[src/rtl/fp_add_arbiter.sv]
// Round-robin scheduler sharing one bfloat16 adder among NUM_REQ requesters.
// Tracks in-flight ops with a LAT-deep tag pipeline and returns each sum to its issuer.
module fp_add_arbiter #(
  parameter int NUM_REQ = 4,
  parameter int LAT     = 1
) (
  input  logic                   clk,
  input  logic                   reset,
  input  logic [NUM_REQ-1:0]     req_valid,
  output logic [NUM_REQ-1:0]     req_ready,
  input  logic [16*NUM_REQ-1:0]  req_opA,
  input  logic [16*NUM_REQ-1:0]  req_opB,
  output logic [NUM_REQ-1:0]     resp_valid,
  input  logic [NUM_REQ-1:0]     resp_ready,
  output logic [19*NUM_REQ-1:0]  resp_data,
  output logic [15:0]            add_opA,
  output logic [15:0]            add_opB,
  output logic                   add_issue,
  input  logic [15:0]            add_sum,
  input  logic                   add_underflow,
  input  logic                   add_overflow,
  input  logic                   add_inexact,
  output logic [15:0]            issue_count
);

  localparam int IDW = (NUM_REQ > 1) ? $clog2(NUM_REQ) : 1;

  logic [NUM_REQ-1:0] r_busy;
  logic [NUM_REQ-1:0] r_resp_valid;
  logic [IDW-1:0]     r_ptr;
  logic [15:0]        r_issue_count;
  logic [LAT-1:0]     r_tag_vld;
  logic [IDW-1:0]     r_tag_id [LAT];
  logic [18:0]        r_buf [NUM_REQ];

  logic [NUM_REQ-1:0] w_elig;
  logic [NUM_REQ-1:0] w_gnt_oh;
  logic               w_gnt_vld;
  logic [IDW-1:0]     w_gnt_id;
  logic [IDW-1:0]     w_scan_idx;
  logic [IDW-1:0]     w_ptr_nxt;
  logic [15:0]        w_opa;
  logic [15:0]        w_opb;
  logic               w_cap_vld;
  logic [IDW-1:0]     w_cap_id;
  logic [NUM_REQ-1:0] w_resp_hs;

  assign w_elig    = req_valid & ~r_busy;
  assign w_resp_hs = r_resp_valid & resp_ready;
  assign w_cap_vld = r_tag_vld[LAT-1];
  assign w_cap_id  = r_tag_id[LAT-1];

  // Round-robin search from r_ptr upward; scanning downward lets the nearest hit win.
  always_comb begin
    w_gnt_vld  = 1'b0;
    w_gnt_id   = '0;
    w_scan_idx = '0;
    for (int k = NUM_REQ - 1; k >= 0; k--) begin
      w_scan_idx = IDW'((int'(r_ptr) + k) % NUM_REQ);
      w_gnt_vld  = w_elig[w_scan_idx] ? 1'b1 : w_gnt_vld;
      w_gnt_id   = w_elig[w_scan_idx] ? w_scan_idx : w_gnt_id;
    end
  end

  // One-hot grant vector and operand mux toward the adder.
  always_comb begin
    w_gnt_oh = '0;
    w_opa    = 16'h0000;
    w_opb    = 16'h0000;
    for (int i = 0; i < NUM_REQ; i++) begin
      w_gnt_oh[i] = w_gnt_vld && (w_gnt_id == IDW'(i));
      w_opa       = w_opa | (w_gnt_oh[i] ? req_opA[16*i +: 16] : 16'h0000);
      w_opb       = w_opb | (w_gnt_oh[i] ? req_opB[16*i +: 16] : 16'h0000);
    end
  end

  assign w_ptr_nxt = (w_gnt_id == IDW'(NUM_REQ - 1)) ? '0 : (w_gnt_id + IDW'(1));

  assign req_ready   = w_gnt_oh;
  assign add_issue   = w_gnt_vld;
  assign add_opA     = w_opa;
  assign add_opB     = w_opb;
  assign resp_valid  = r_resp_valid;
  assign issue_count = r_issue_count;

  // Outstanding-op flags: set on accept, cleared when the response is consumed.
  always_ff @(posedge clk or negedge reset) begin
    if (!reset) begin
      r_busy <= '0;
    end else begin
      r_busy <= (r_busy | (w_gnt_oh & req_valid)) & ~w_resp_hs;
    end
  end

  // Priority pointer and wrapping issue counter advance only on a grant.
  always_ff @(posedge clk or negedge reset) begin
    if (!reset) begin
      r_ptr         <= '0;
      r_issue_count <= 16'h0000;
    end else if (w_gnt_vld) begin
      r_ptr         <= w_ptr_nxt;
      r_issue_count <= r_issue_count + 16'd1;
    end else begin
      r_ptr         <= r_ptr;
      r_issue_count <= r_issue_count;
    end
  end

  // Tag pipeline mirrors the adder latency so each result finds its owner.
  always_ff @(posedge clk or negedge reset) begin
    if (!reset) begin
      r_tag_vld <= '0;
      for (int s = 0; s < LAT; s++) begin
        r_tag_id[s] <= '0;
      end
    end else begin
      r_tag_vld[0] <= w_gnt_vld;
      r_tag_id[0]  <= w_gnt_id;
      for (int s = 1; s < LAT; s++) begin
        r_tag_vld[s] <= r_tag_vld[s-1];
        r_tag_id[s]  <= r_tag_id[s-1];
      end
    end
  end

  // Result buffers; busy gating rules out a write and a consume on the same entry.
  always_ff @(posedge clk or negedge reset) begin
    if (!reset) begin
      r_resp_valid <= '0;
      for (int i = 0; i < NUM_REQ; i++) begin
        r_buf[i] <= 19'h00000;
      end
    end else begin
      for (int i = 0; i < NUM_REQ; i++) begin
        if (w_cap_vld && (w_cap_id == IDW'(i))) begin
          r_buf[i]        <= {add_underflow, add_overflow, add_inexact, add_sum};
          r_resp_valid[i] <= 1'b1;
        end else if (w_resp_hs[i]) begin
          r_buf[i]        <= r_buf[i];
          r_resp_valid[i] <= 1'b0;
        end else begin
          r_buf[i]        <= r_buf[i];
          r_resp_valid[i] <= r_resp_valid[i];
        end
      end
    end
  end

  // Flatten the buffers onto the response bus.
  always_comb begin
    resp_data = '0;
    for (int i = 0; i < NUM_REQ; i++) begin
      resp_data[19*i +: 19] = r_buf[i];
    end
  end

endmodule
[config.mk]
export PLATFORM = ihp-sg13g2
export DESIGN_NAME = fp_add_arbiter
export DESIGN_NICKNAME = d
export VERILOG_FILES = /design/src/rtl/fp_add_arbiter.sv
export SDC_FILE = /design/constraint.sdc
export NUM_CORES = 1
export LEC_CHECK = 0
export BUFFER_PORTS_ARGS = -buffer_cell sg13g2_buf_2
export CORE_MARGIN = 24
export CORE_UTILIZATION = 44
export CTS_CLUSTER_SIZE = 4
export DETAILED_ROUTE_END_ITERATION = 12
export PLACE_DENSITY = 0.79
export SYNTH_ARGS = -nofsm -noshare
export SYNTH_HDL_FRONTEND = slang
export SYNTH_SLANG_ARGS = --single-unit
[constraint.sdc]
create_clock -name clk -period 1 [get_ports clk]
set_input_delay 0.05 -clock clk [delete_from_list [all_inputs] [get_ports clk]]
set_output_delay 0.05 -clock clk [all_outputs]
set_load 0.05 [all_outputs]
* Yosys cells after proc, flatten, opt, wreduce, memory -nomap -nowiden
Index checks and enable logic that the tools add are counted.
Storage, ports and cells: bits of input ports 157, output and inout bits 133, flip-flop bits (word level) 105, logic and storage cells 88
Operators by class: reduce and logical (&&, ||, !) cells 14, bitwise operators 13, equality and inequality tests 6, muxes and demuxes 33, magnitude comparators 4, add/sub/neg operators 5
Operators by type and width (number):
- $mux 16 | 8
- $or 16x16->16 | 6
- $add 16x1->16 const B | 1
- $and 4x4->4 | 4
- $mux 1 | 16
- $lt 2x3->1 const B | 4
- $mux 2 | 5
- $bmux 1 s2 | 4
- $eq 2x2->1 const B | 4
- $logic_and 1x1->1 | 8
- $not 4->4 | 2
- $reduce_bool 2->1 | 4
- $add 2x1->2 const B | 2
- $add 2x2->2 const B | 2
- $eq 2x1->1 const B | 2
- $logic_not 2->1 | 2
- $or 4x4->4 | 1

* Longest topological paths before layout
Gate-level depths: netlist of run 1.
word-level depth 14, gate-level depth with buffers 8, depth with buffers taken out 6

* Worst setup path before layout of run 1
Ideal clock, no wire load.
kind flip-flop to output port, start register r_ptr[1], end output port add_opA[0], setup slack -0.277 ns, data required time 0.950 ns, arrival time 1.227 ns, cell stages (with the launch flop) 8, buffers on the path 2, cells stage by stage dfrbpq_1 nand3b_1 and2_1 o21ai_1 buf_8 buf_8 mux2_1 a22oi_1
Between the ends: cells in the longest elaborated chain, start to end 13, elaborated cells on any way between the ends 34, classes of those cells add/sub: 3; eq/ne: 3; mux: 20; bitwise: 3; reduce/logical: 5
RTL lines:
- start, declared | RTL line 30 | logic [IDW-1:0] r_ptr;
- start signal, assigned | RTL line 101 | r_ptr <= w_ptr_nxt;
- start signal, assigned | RTL line 104 | r_ptr <= r_ptr;
- $add 2x2->2 | RTL line 59 | w_scan_idx = IDW'((int'(r_ptr) + k) % NUM_REQ);
- $bmux 1 s2 | RTL line 60, 61
- $mux 1 (implied by the code) | RTL line 60, 61
- $mux 2 (4 in series) | RTL line 61 | w_gnt_id = w_elig[w_scan_idx] ? w_scan_idx : w_gnt_id;
- $eq 2x1->1 or $logic_not 2->1 (tied branches) | RTL line 71 | w_gnt_oh[i] = w_gnt_vld && (w_gnt_id == IDW'(i));
- $logic_and 1x1->1 | RTL line 71
- $mux 16 | RTL line 72 | w_opa = w_opa | (w_gnt_oh[i] ? req_opA[16*i +: 16] : 16'h0000);
- $or 16x16->16 (2 in series) | RTL line 72
- $or 16x16->16 (*) | RTL line 72
- end, declared | RTL line 16 | output logic [15:0] add_opA,
Every way passes the cells marked *; elsewhere a longest branch is shown, timed or not. The select of a mux whose other input is x is not followed.

* Final worst setup path of run 1
start register r_busy[0], end output port add_opA[9]
Between the ends: cells in the longest elaborated chain, start to end 14, elaborated cells on any way between the ends 33, classes of those cells eq/ne: 3; mux: 20; bitwise: 5; reduce/logical: 5
RTL lines:
- start, declared | RTL line 28 | logic [NUM_REQ-1:0] r_busy;
- start signal, assigned | RTL line 91 | r_busy <= (r_busy | (w_gnt_oh & req_valid)) & ~w_resp_hs;
- $not 4->4 (*) | RTL line 48 | assign w_elig = req_valid & ~r_busy;
- $and 4x4->4 (*) | RTL line 48
- $bmux 1 s2 | RTL line 60, 61
- $mux 1 (implied by the code) | RTL line 60, 61
- $mux 2 (4 in series) | RTL line 61
- $eq 2x1->1 or $logic_not 2->1 (tied branches) | RTL line 71
- $logic_and 1x1->1 | RTL line 71
- $mux 16 | RTL line 72
- $or 16x16->16 (2 in series) | RTL line 72
- $or 16x16->16 (*) | RTL line 72
Marked as above.

==> summary.md, run 1 <==
| Metric | Value |
|---|---|
| H-Tree Level Count | 4 |
| Total Power | 30.3 mW |
| RSZ-0062 raised after global routing | true |
| Area Growth Syn to Fin | 58.2% |
| Arrival time worst endpoint | 1600 ps |
| Startpoint Class | flop |
| Worst Path Required | 950 ps |
| Synth Cell Area | 9860 um^2 |
| R2R setup slack | -350 ps |
| Finished Layout Cells | 934 |
| Final-stage net count | 1078 |
| Largest net degree at the start of global routing | 17 |
| Min Tclk post-route | 1650 ps |
| Total Routing Usage GR | 10.2% |
| Max Root-Sink Buffers | 2 |
| Commonest non-fill, non-tap cell in the layout | buf_2 |
| Tap Count | 0 |
| HP Class | primary input to async pin |
| Max Freq | 605 MHz |
| Max-fanout violation count | 1 |
| Commonest non-fill, non-tap cells in the layout | 280 x buf_2, 108 x mux2_1, 94 x dfrbpq_1 |
| Drt total wl | 30900 um |
| DR vias/cell | 5.65 |
| Ports | 290 |
| WL per Instance | 33.1 um |
| Clock Sinks | 105 |
| Wire length of the first global-routing pass | 43700 um |
| Worst hold margin | 42.7 ps |
| Post-route clock period utilization | 165% |
| Comb power frac | 57.5% |
| Final Hold Fails | 0 |
| 1st-iter DRT viols | 349 |
| CTS tree | built |
| Slowest stage delay, CP | 180 ps |
| WP buf/inv | 4 |
| VDD IR-drop max | 22.6 mV |
| Placed Cells | 861 |
| Clk Latency, worst-skew pair | 290 ps |
| PD cells | 1940 nW/um^2 |
| Total core area | 21400 um^2 |
| Switching power total | 11.4 mW |
| Post-route DRC violation count | 0 |
| Ys Warns | 1 |
| Internal power | 18.8 mW |
| Setup CP Type | flop to output port |
| Detail Route Antenna Nets | 0 |
| Die X | 198 um |
| Max-cap violation count | 0 |
| Fill cell count | 850 |
| Vias | 5279 |
| Layout cell share with drive strength beyond 1 | 45.2% |
| Crit-path leading delay family | buffers and inverters |
| Status | finished with violations |
| Global route overflow | 0 |
| Clock skew | 2.33 ps |
| Initial antenna violation count | 0 |
| Final worst setup slack | -654 ps |
| P_leak | 546 nW |
| Post-route cell area | 15600 um^2 |
| Synth Net Count | 657 |
| Syn avg cell area | 19.7 um^2 |
| Final Wtd Congestion | 0.637 |
| Placed Instance Area | 13200 um^2 |
| Failing checks | fanout limit, setup timing |
| Die area | 39100 um^2 |
| Sequential area share after synthesis | 52.2% |
| Initial Util | 46.0% |
| CP Capture Type | output port |
| Number of synthesized register bits | 105 |
| Fin. max-slew vios | 0 |
| Ys flop type | dfrbpq_1 |
| Row count | 38 |
| HPWL after detailed placement | 23700 um |
| Critical Path Fanout Max | 8 |
| Rel. slew slack | 92.4% |
| Number of global-route vias before repair | 5582 |
| Syn Inst Count | 500 |
| CP max-delay cell | dfrbpq_2 |
| # setup viols final | 59 |
| Port bufs | 289 |
| Pre-antenna DRT Iters | 5 |
| Post-synth cell types | 29 |
| Final TNS setup | -24590 ps |
| CTS Root Cell | buf_8 |
| Cell Chain, Critical Path | nand3b_1 -> and2_1 -> o21ai_1 -> buf_4 -> buf_16 -> buf_16 -> mux2_1 -> a22oi_1 -> buf_4 |
| Total CTS buffers | 17 |
| Least-Margin Pin Slew | 192 ps |
| Die Y | 198 um |
| Clock network power share | 12.3% |
| ANT cells | 0 |
| Sw frac | 37.8% |
| Clk pin slew, worst setup/hold paths | 30 ps |
| Sequential Power Share | 30.3% |
sequential cells by signal (all words and copies together) (netlist names):
signal / flops
r_tag_vld: 1
r_tag_id: 2
r_busy: 4
resp_valid: 4
resp_data: 76
issue_count: 16
r_ptr: 2
cell usage after synthesis, types with 2 or more instances:
| cell | n | area (um^2) |
|---|---|---|
| buf_1 | 7 | 50.8 |
| buf_8 | 10 | 236 |
| buf_4 | 8 | 116 |
| dfrbpq_1 | 105 | 5140 |
| nor2_1 | 4 | 29.0 |
| and2_1 | 7 | 63.5 |
| o21ai_1 | 5 | 45.4 |
| nand2_1 | 6 | 43.5 |
| buf_2 | 7 | 63.5 |
| nor2b_2 | 3 | 38.1 |
| mux2_1 | 108 | 1960 |
| xor2_1 | 3 | 43.5 |
| a21oi_1 | 37 | 336 |
| inv_1 | 75 | 408 |
| xnor2_1 | 13 | 189 |
| nor2b_1 | 4 | 36.3 |
| nand2b_1 | 6 | 54.4 |
| a22oi_1 | 35 | 380 |
| nor3_2 | 2 | 32.7 |
| nand3_1 | 39 | 354 |
| nand3b_1 | 3 | 38.1 |
| nand4_1 | 6 | 65.3 |
worst register-to-register path: cells and delay by family (launching register included):
kind | cells | stage delay [ps]
buf+inv | 7 | 590
flops | 1 | 180
simple gates | 3 | 280
compound gates | 2 | 180
per-layer routing:
layer	track usage, %	wire length [um]
Metal2	24.0	15300
Metal3	17.3	14700
Metal4	0	868
Metal5	0	23
final cells by class:
cell class                      count  area (um^2)  share of cell area (%)
Multi-Input combinational cell    285         3860                    24.7
Timing Repair Buffer              435         5280                    33.8
Inverter                           77          454                    2.91
Clock buffer                       25          807                    5.17
Clock inverter                      7         38.1                   0.244
Sequential cell                   105         5160                    33.1
through the flow:
stage | worst slack (ps) | utilization, %
global placement | -261 | 61.8
global route | -760 | 72.8
detailed placement | -336 | 61.8
CTS | -634 | 71.2
floorplan | -253 | -
finish | -654 | 72.8
repair_timing:
item,CTS,global route
hold buffers,23,0
pin swaps,22,10
setup endpoints to repair,59,80
setup buffers,13,10
endpoints found under the hold margin,84,0
resized for setup,101,37
final timing paths:
check,startpoint,to,cells after the start
min in group clk,req_valid[3],r_tag_id[1],6
setup reg to reg,r_busy[0],r_busy[1],12
setup / recovery,r_busy[0],add_opA[9],9
hold reg to reg,issue_count[9],issue_count[9],1
max in group asynchronous,reset,resp_data[39],3
hold / removal,reset,resp_data[73],1
power by group through the flow:
stage          registers, mW  clock network [mW]  logic, mW
3_5_place_dp            9.16                   0       14.3
5_1_grt                 9.32                3.91       18.1
2_1_floorplan           11.9                   0       6.99
6_report                9.16                3.71       17.4
4_1_cts                 9.14                3.76       16.4
3_3_place_gp            9.10                   0       14.1
kinds of logic after synthesis:
family | share of synthesized area, %
muxes | 19.9
DFF | 52.2
and+or+nand+nor | 8.00
buffers and inverters | 9.59
xor gates and xnor gates | 2.36
AOI/OAI and AO/OA | 8.01
No activity file was read; power rests on OpenSTA's default activity.
==> run 2, diff against run 1 <==
CELL_PAD_IN_SITES_DETAIL_PLACEMENT = 0   (was not set)
CELL_PAD_IN_SITES_GLOBAL_PLACEMENT = 1   (was not set)
CORE_UTILIZATION = 34   (was 44)
PLACE_DENSITY = not set   (was 0.79)
PLACE_DENSITY_LB_ADDON = 0.1   (was not set)
==> summary.md, run 2 (synthesis gave the netlist of run 1 again) <==
| Metric | Value |
|---|---|
| WL per Instance | 32.0 um (was 33.1 um) |
| DR vias/cell | 5.29 (was 5.65) |
| Fill cell count | 1514 (was 850) |
| Largest register FFs | 76 (unchanged) |
| HPWL after detailed placement | 24700 um (was 23700 um) |
| Internal power | 19.6 mW (was 18.8 mW) |
| Die area | 47700 um^2 (was 39100 um^2) |
| CTS Root Cell | buf_8 (unchanged) |
| Sequential Power Share | 29.4% (was 30.3%) |
| Layout Utilization | 56.7% (was 72.8%) |
| Clk Latency, worst-skew pair | 300 ps (was 290 ps) |
| HP Class | primary input to async pin (unchanged) |
| Final-stage net count | 1093 (was 1078) |
| Initial antenna violation count | 0 (unchanged) |
| Clock skew | 3.98 ps (was 2.33 ps) |
| Placed Instance Area | 13400 um^2 (was 13200 um^2) |
| Clk pin slew, worst setup/hold paths | 30 ps (about the same) |
| Die X | 218 um (was 198 um) |
| RSZ-0062 raised after global routing | true (unchanged) |
| Ports | 290 (unchanged) |
| Drt total wl | 30400 um (was 30900 um) |
| 1st-iter DRT viols | 203 (was 349) |
| Final Wtd Congestion | 0.617 (was 0.637) |
| Startpoint Class | flop (unchanged) |
| Max-fanout violation count | 1 (unchanged) |
| Max Freq | 622 MHz (was 605 MHz) |
| H-Tree Level Count | 4 (unchanged) |
| Wire length of the first global-routing pass | 43200 um (was 43700 um) |
| Initial Util | 34.9% (was 46.0%) |
| Vias | 5016 (was 5279) |
| ANT cells | 0 (unchanged) |
| Fin. max-slew vios | 0 (unchanged) |
| Clock Sinks | 105 (unchanged) |
| Row count | 44 (was 38) |
| Rel. slew slack | 90.7% (was 92.4%) |
| Comb power frac | 58.5% (was 57.5%) |
| Port bufs | 289 (unchanged) |
| Final worst setup slack | -608 ps (was -654 ps) |
| Die Y | 218 um (was 198 um) |
| Detail Route Antenna Nets | 0 (unchanged) |
| Max-cap violation count | 0 (unchanged) |
| Failing checks | fanout limit, setup timing (unchanged) |
| VDD IR-drop max | 34.2 mV (was 22.6 mV) |
| Largest net degree at the start of global routing | 17 (unchanged) |
| Pre-antenna DRT Iters | 4 (was 5) |
| Arrival time worst endpoint | 1560 ps (was 1600 ps) |
| Final Hold Fails | 0 (unchanged) |
| Post-route DRC violation count | 0 (unchanged) |
| CTS tree | built (unchanged) |
| Total core area | 28300 um^2 (was 21400 um^2) |
| Area Growth Syn to Fin | 62.6% (was 58.2%) |
| Max Root-Sink Buffers | 2 (unchanged) |
| Number of global-route vias before repair | 5526 (was 5582) |
| Setup CP Type | flop to output port (unchanged) |
| Min Tclk post-route | 1610 ps (was 1650 ps) |
| Commonest non-fill, non-tap cells in the layout | 271 x buf_2, 108 x mux2_1, 96 x dfrbpq_1 (was 280 x buf_2, 108 x mux2_1, 94 x dfrbpq_1) |
| Tap Count | 0 (unchanged) |
| Switching power total | 11.4 mW (about the same) |
| Total CTS buffers | 17 (unchanged) |
| PD cells | 1940 nW/um^2 (about the same) |
| Commonest non-fill, non-tap cell in the layout | buf_2 (unchanged) |
| P_leak | 924 nW (was 546 nW) |
| Status | finished with violations (unchanged) |
| Critical Path Fanout Max | 8 (unchanged) |
| Total Routing Usage GR | 8.20% (was 10.2%) |
| Post-route clock period utilization | 161% (was 165%) |
| Least-Margin Pin Slew | 232 ps (was 192 ps) |
| Sw frac | 36.8% (was 37.8%) |
| # setup viols final | 60 (was 59) |
| Post-route cell area | 16000 um^2 (was 15600 um^2) |
| Global route overflow | 0 (unchanged) |
| Layout cell share with drive strength beyond 1 | 44.6% (was 45.2%) |
| Clock network power share | 12.1% (was 12.3%) |
| CP Capture Type | output port (unchanged) |
| Worst Path Required | 950 ps (about the same) |
run 2: cell count changes in the layout (fill, tap and decap cells not counted), moves of 3 or more:
cell / previous run / this run
buf_4: 17 / 14
buf_8: 61 / 66
buf_2: 280 / 271
buf_16: 24 / 31
buf_1: 55 / 70
run 2: through the flow:
step	worst slack, ps	instances	TNS, ps	hold slack, ps	power [mW]
finish	-608	949	-24640	12.3	31.0
global route	-719	949	-30760	4.91	32.3
CTS	-599	944	-23020	2.63	30.2
detailed placement	-376	872	-15600	201	23.7
global placement	-315	872	-12540	196	23.6
floorplan	-253	500	-8190	124	18.9
run 2: per-layer routing:
metal	wire length (um)	track usage, %	vias to the layer above
Metal2	15600	19.2	2284
Metal3	14400	13.9	41
Metal5	0	0	-
Metal1	-	-	2691
Metal4	359	0.138	0
run 2: area by class of cell:
class	instances	area, um^2	share of cell area (%)
Sequential cell	105	5160	32.2
Clock inverter	7	38.1	0.238
Inverter	77	454	2.83
Multi-Input combinational cell	285	3870	24.1
Clock buffer	25	807	5.04
Timing Repair Buffer	450	5700	35.6
run 2: worst paths after layout:
kind / start / to / slack, ps / cells after the start
max in group asynchronous: reset / resp_data[73] / 560 / 3
min in group clk: req_valid[0] / r_tag_vld / 270 / 6
worst max register to register: r_busy[0] / r_busy[0] / -380 / 11
worst max-delay path: r_busy[0] / add_opB[14] / -610 / 9
worst min register to register: issue_count[15] / issue_count[15] / 280 / 1
worst min-delay path: reset / issue_count[15] / 10 / 1
run 2: power by group through the flow:
stage	clock network [mW]	registers (mW)	logic, mW
floorplan	0	11.9	6.99
global route	3.95	9.31	19.0
finish	3.75	9.14	18.2
detailed placement	0	9.20	14.5
CTS	3.81	9.16	17.2
global placement	0	9.13	14.4
run 2: critical path, cell delays in order, from the launching register on:
cell	delay, ps
dfrbpq_1	170
nand3b_1	140
and2_1	110
o21ai_1	120
buf_2	130
buf_16	90
buf_8	80
mux2_1	160
a22oi_1	120
buf_8	130
run 2: timing repair:
| item | 4_1_cts | 5_1_grt |
|---|---|---|
| setup buffers | 22 | 8 |
| resized for setup | 118 | 41 |
| endpoints found under the setup margin | 61 | 98 |
| hold buffers | 23 | 0 |
| hold endpoints to repair | 84 | 0 |
| pin swaps | 32 | 38 |
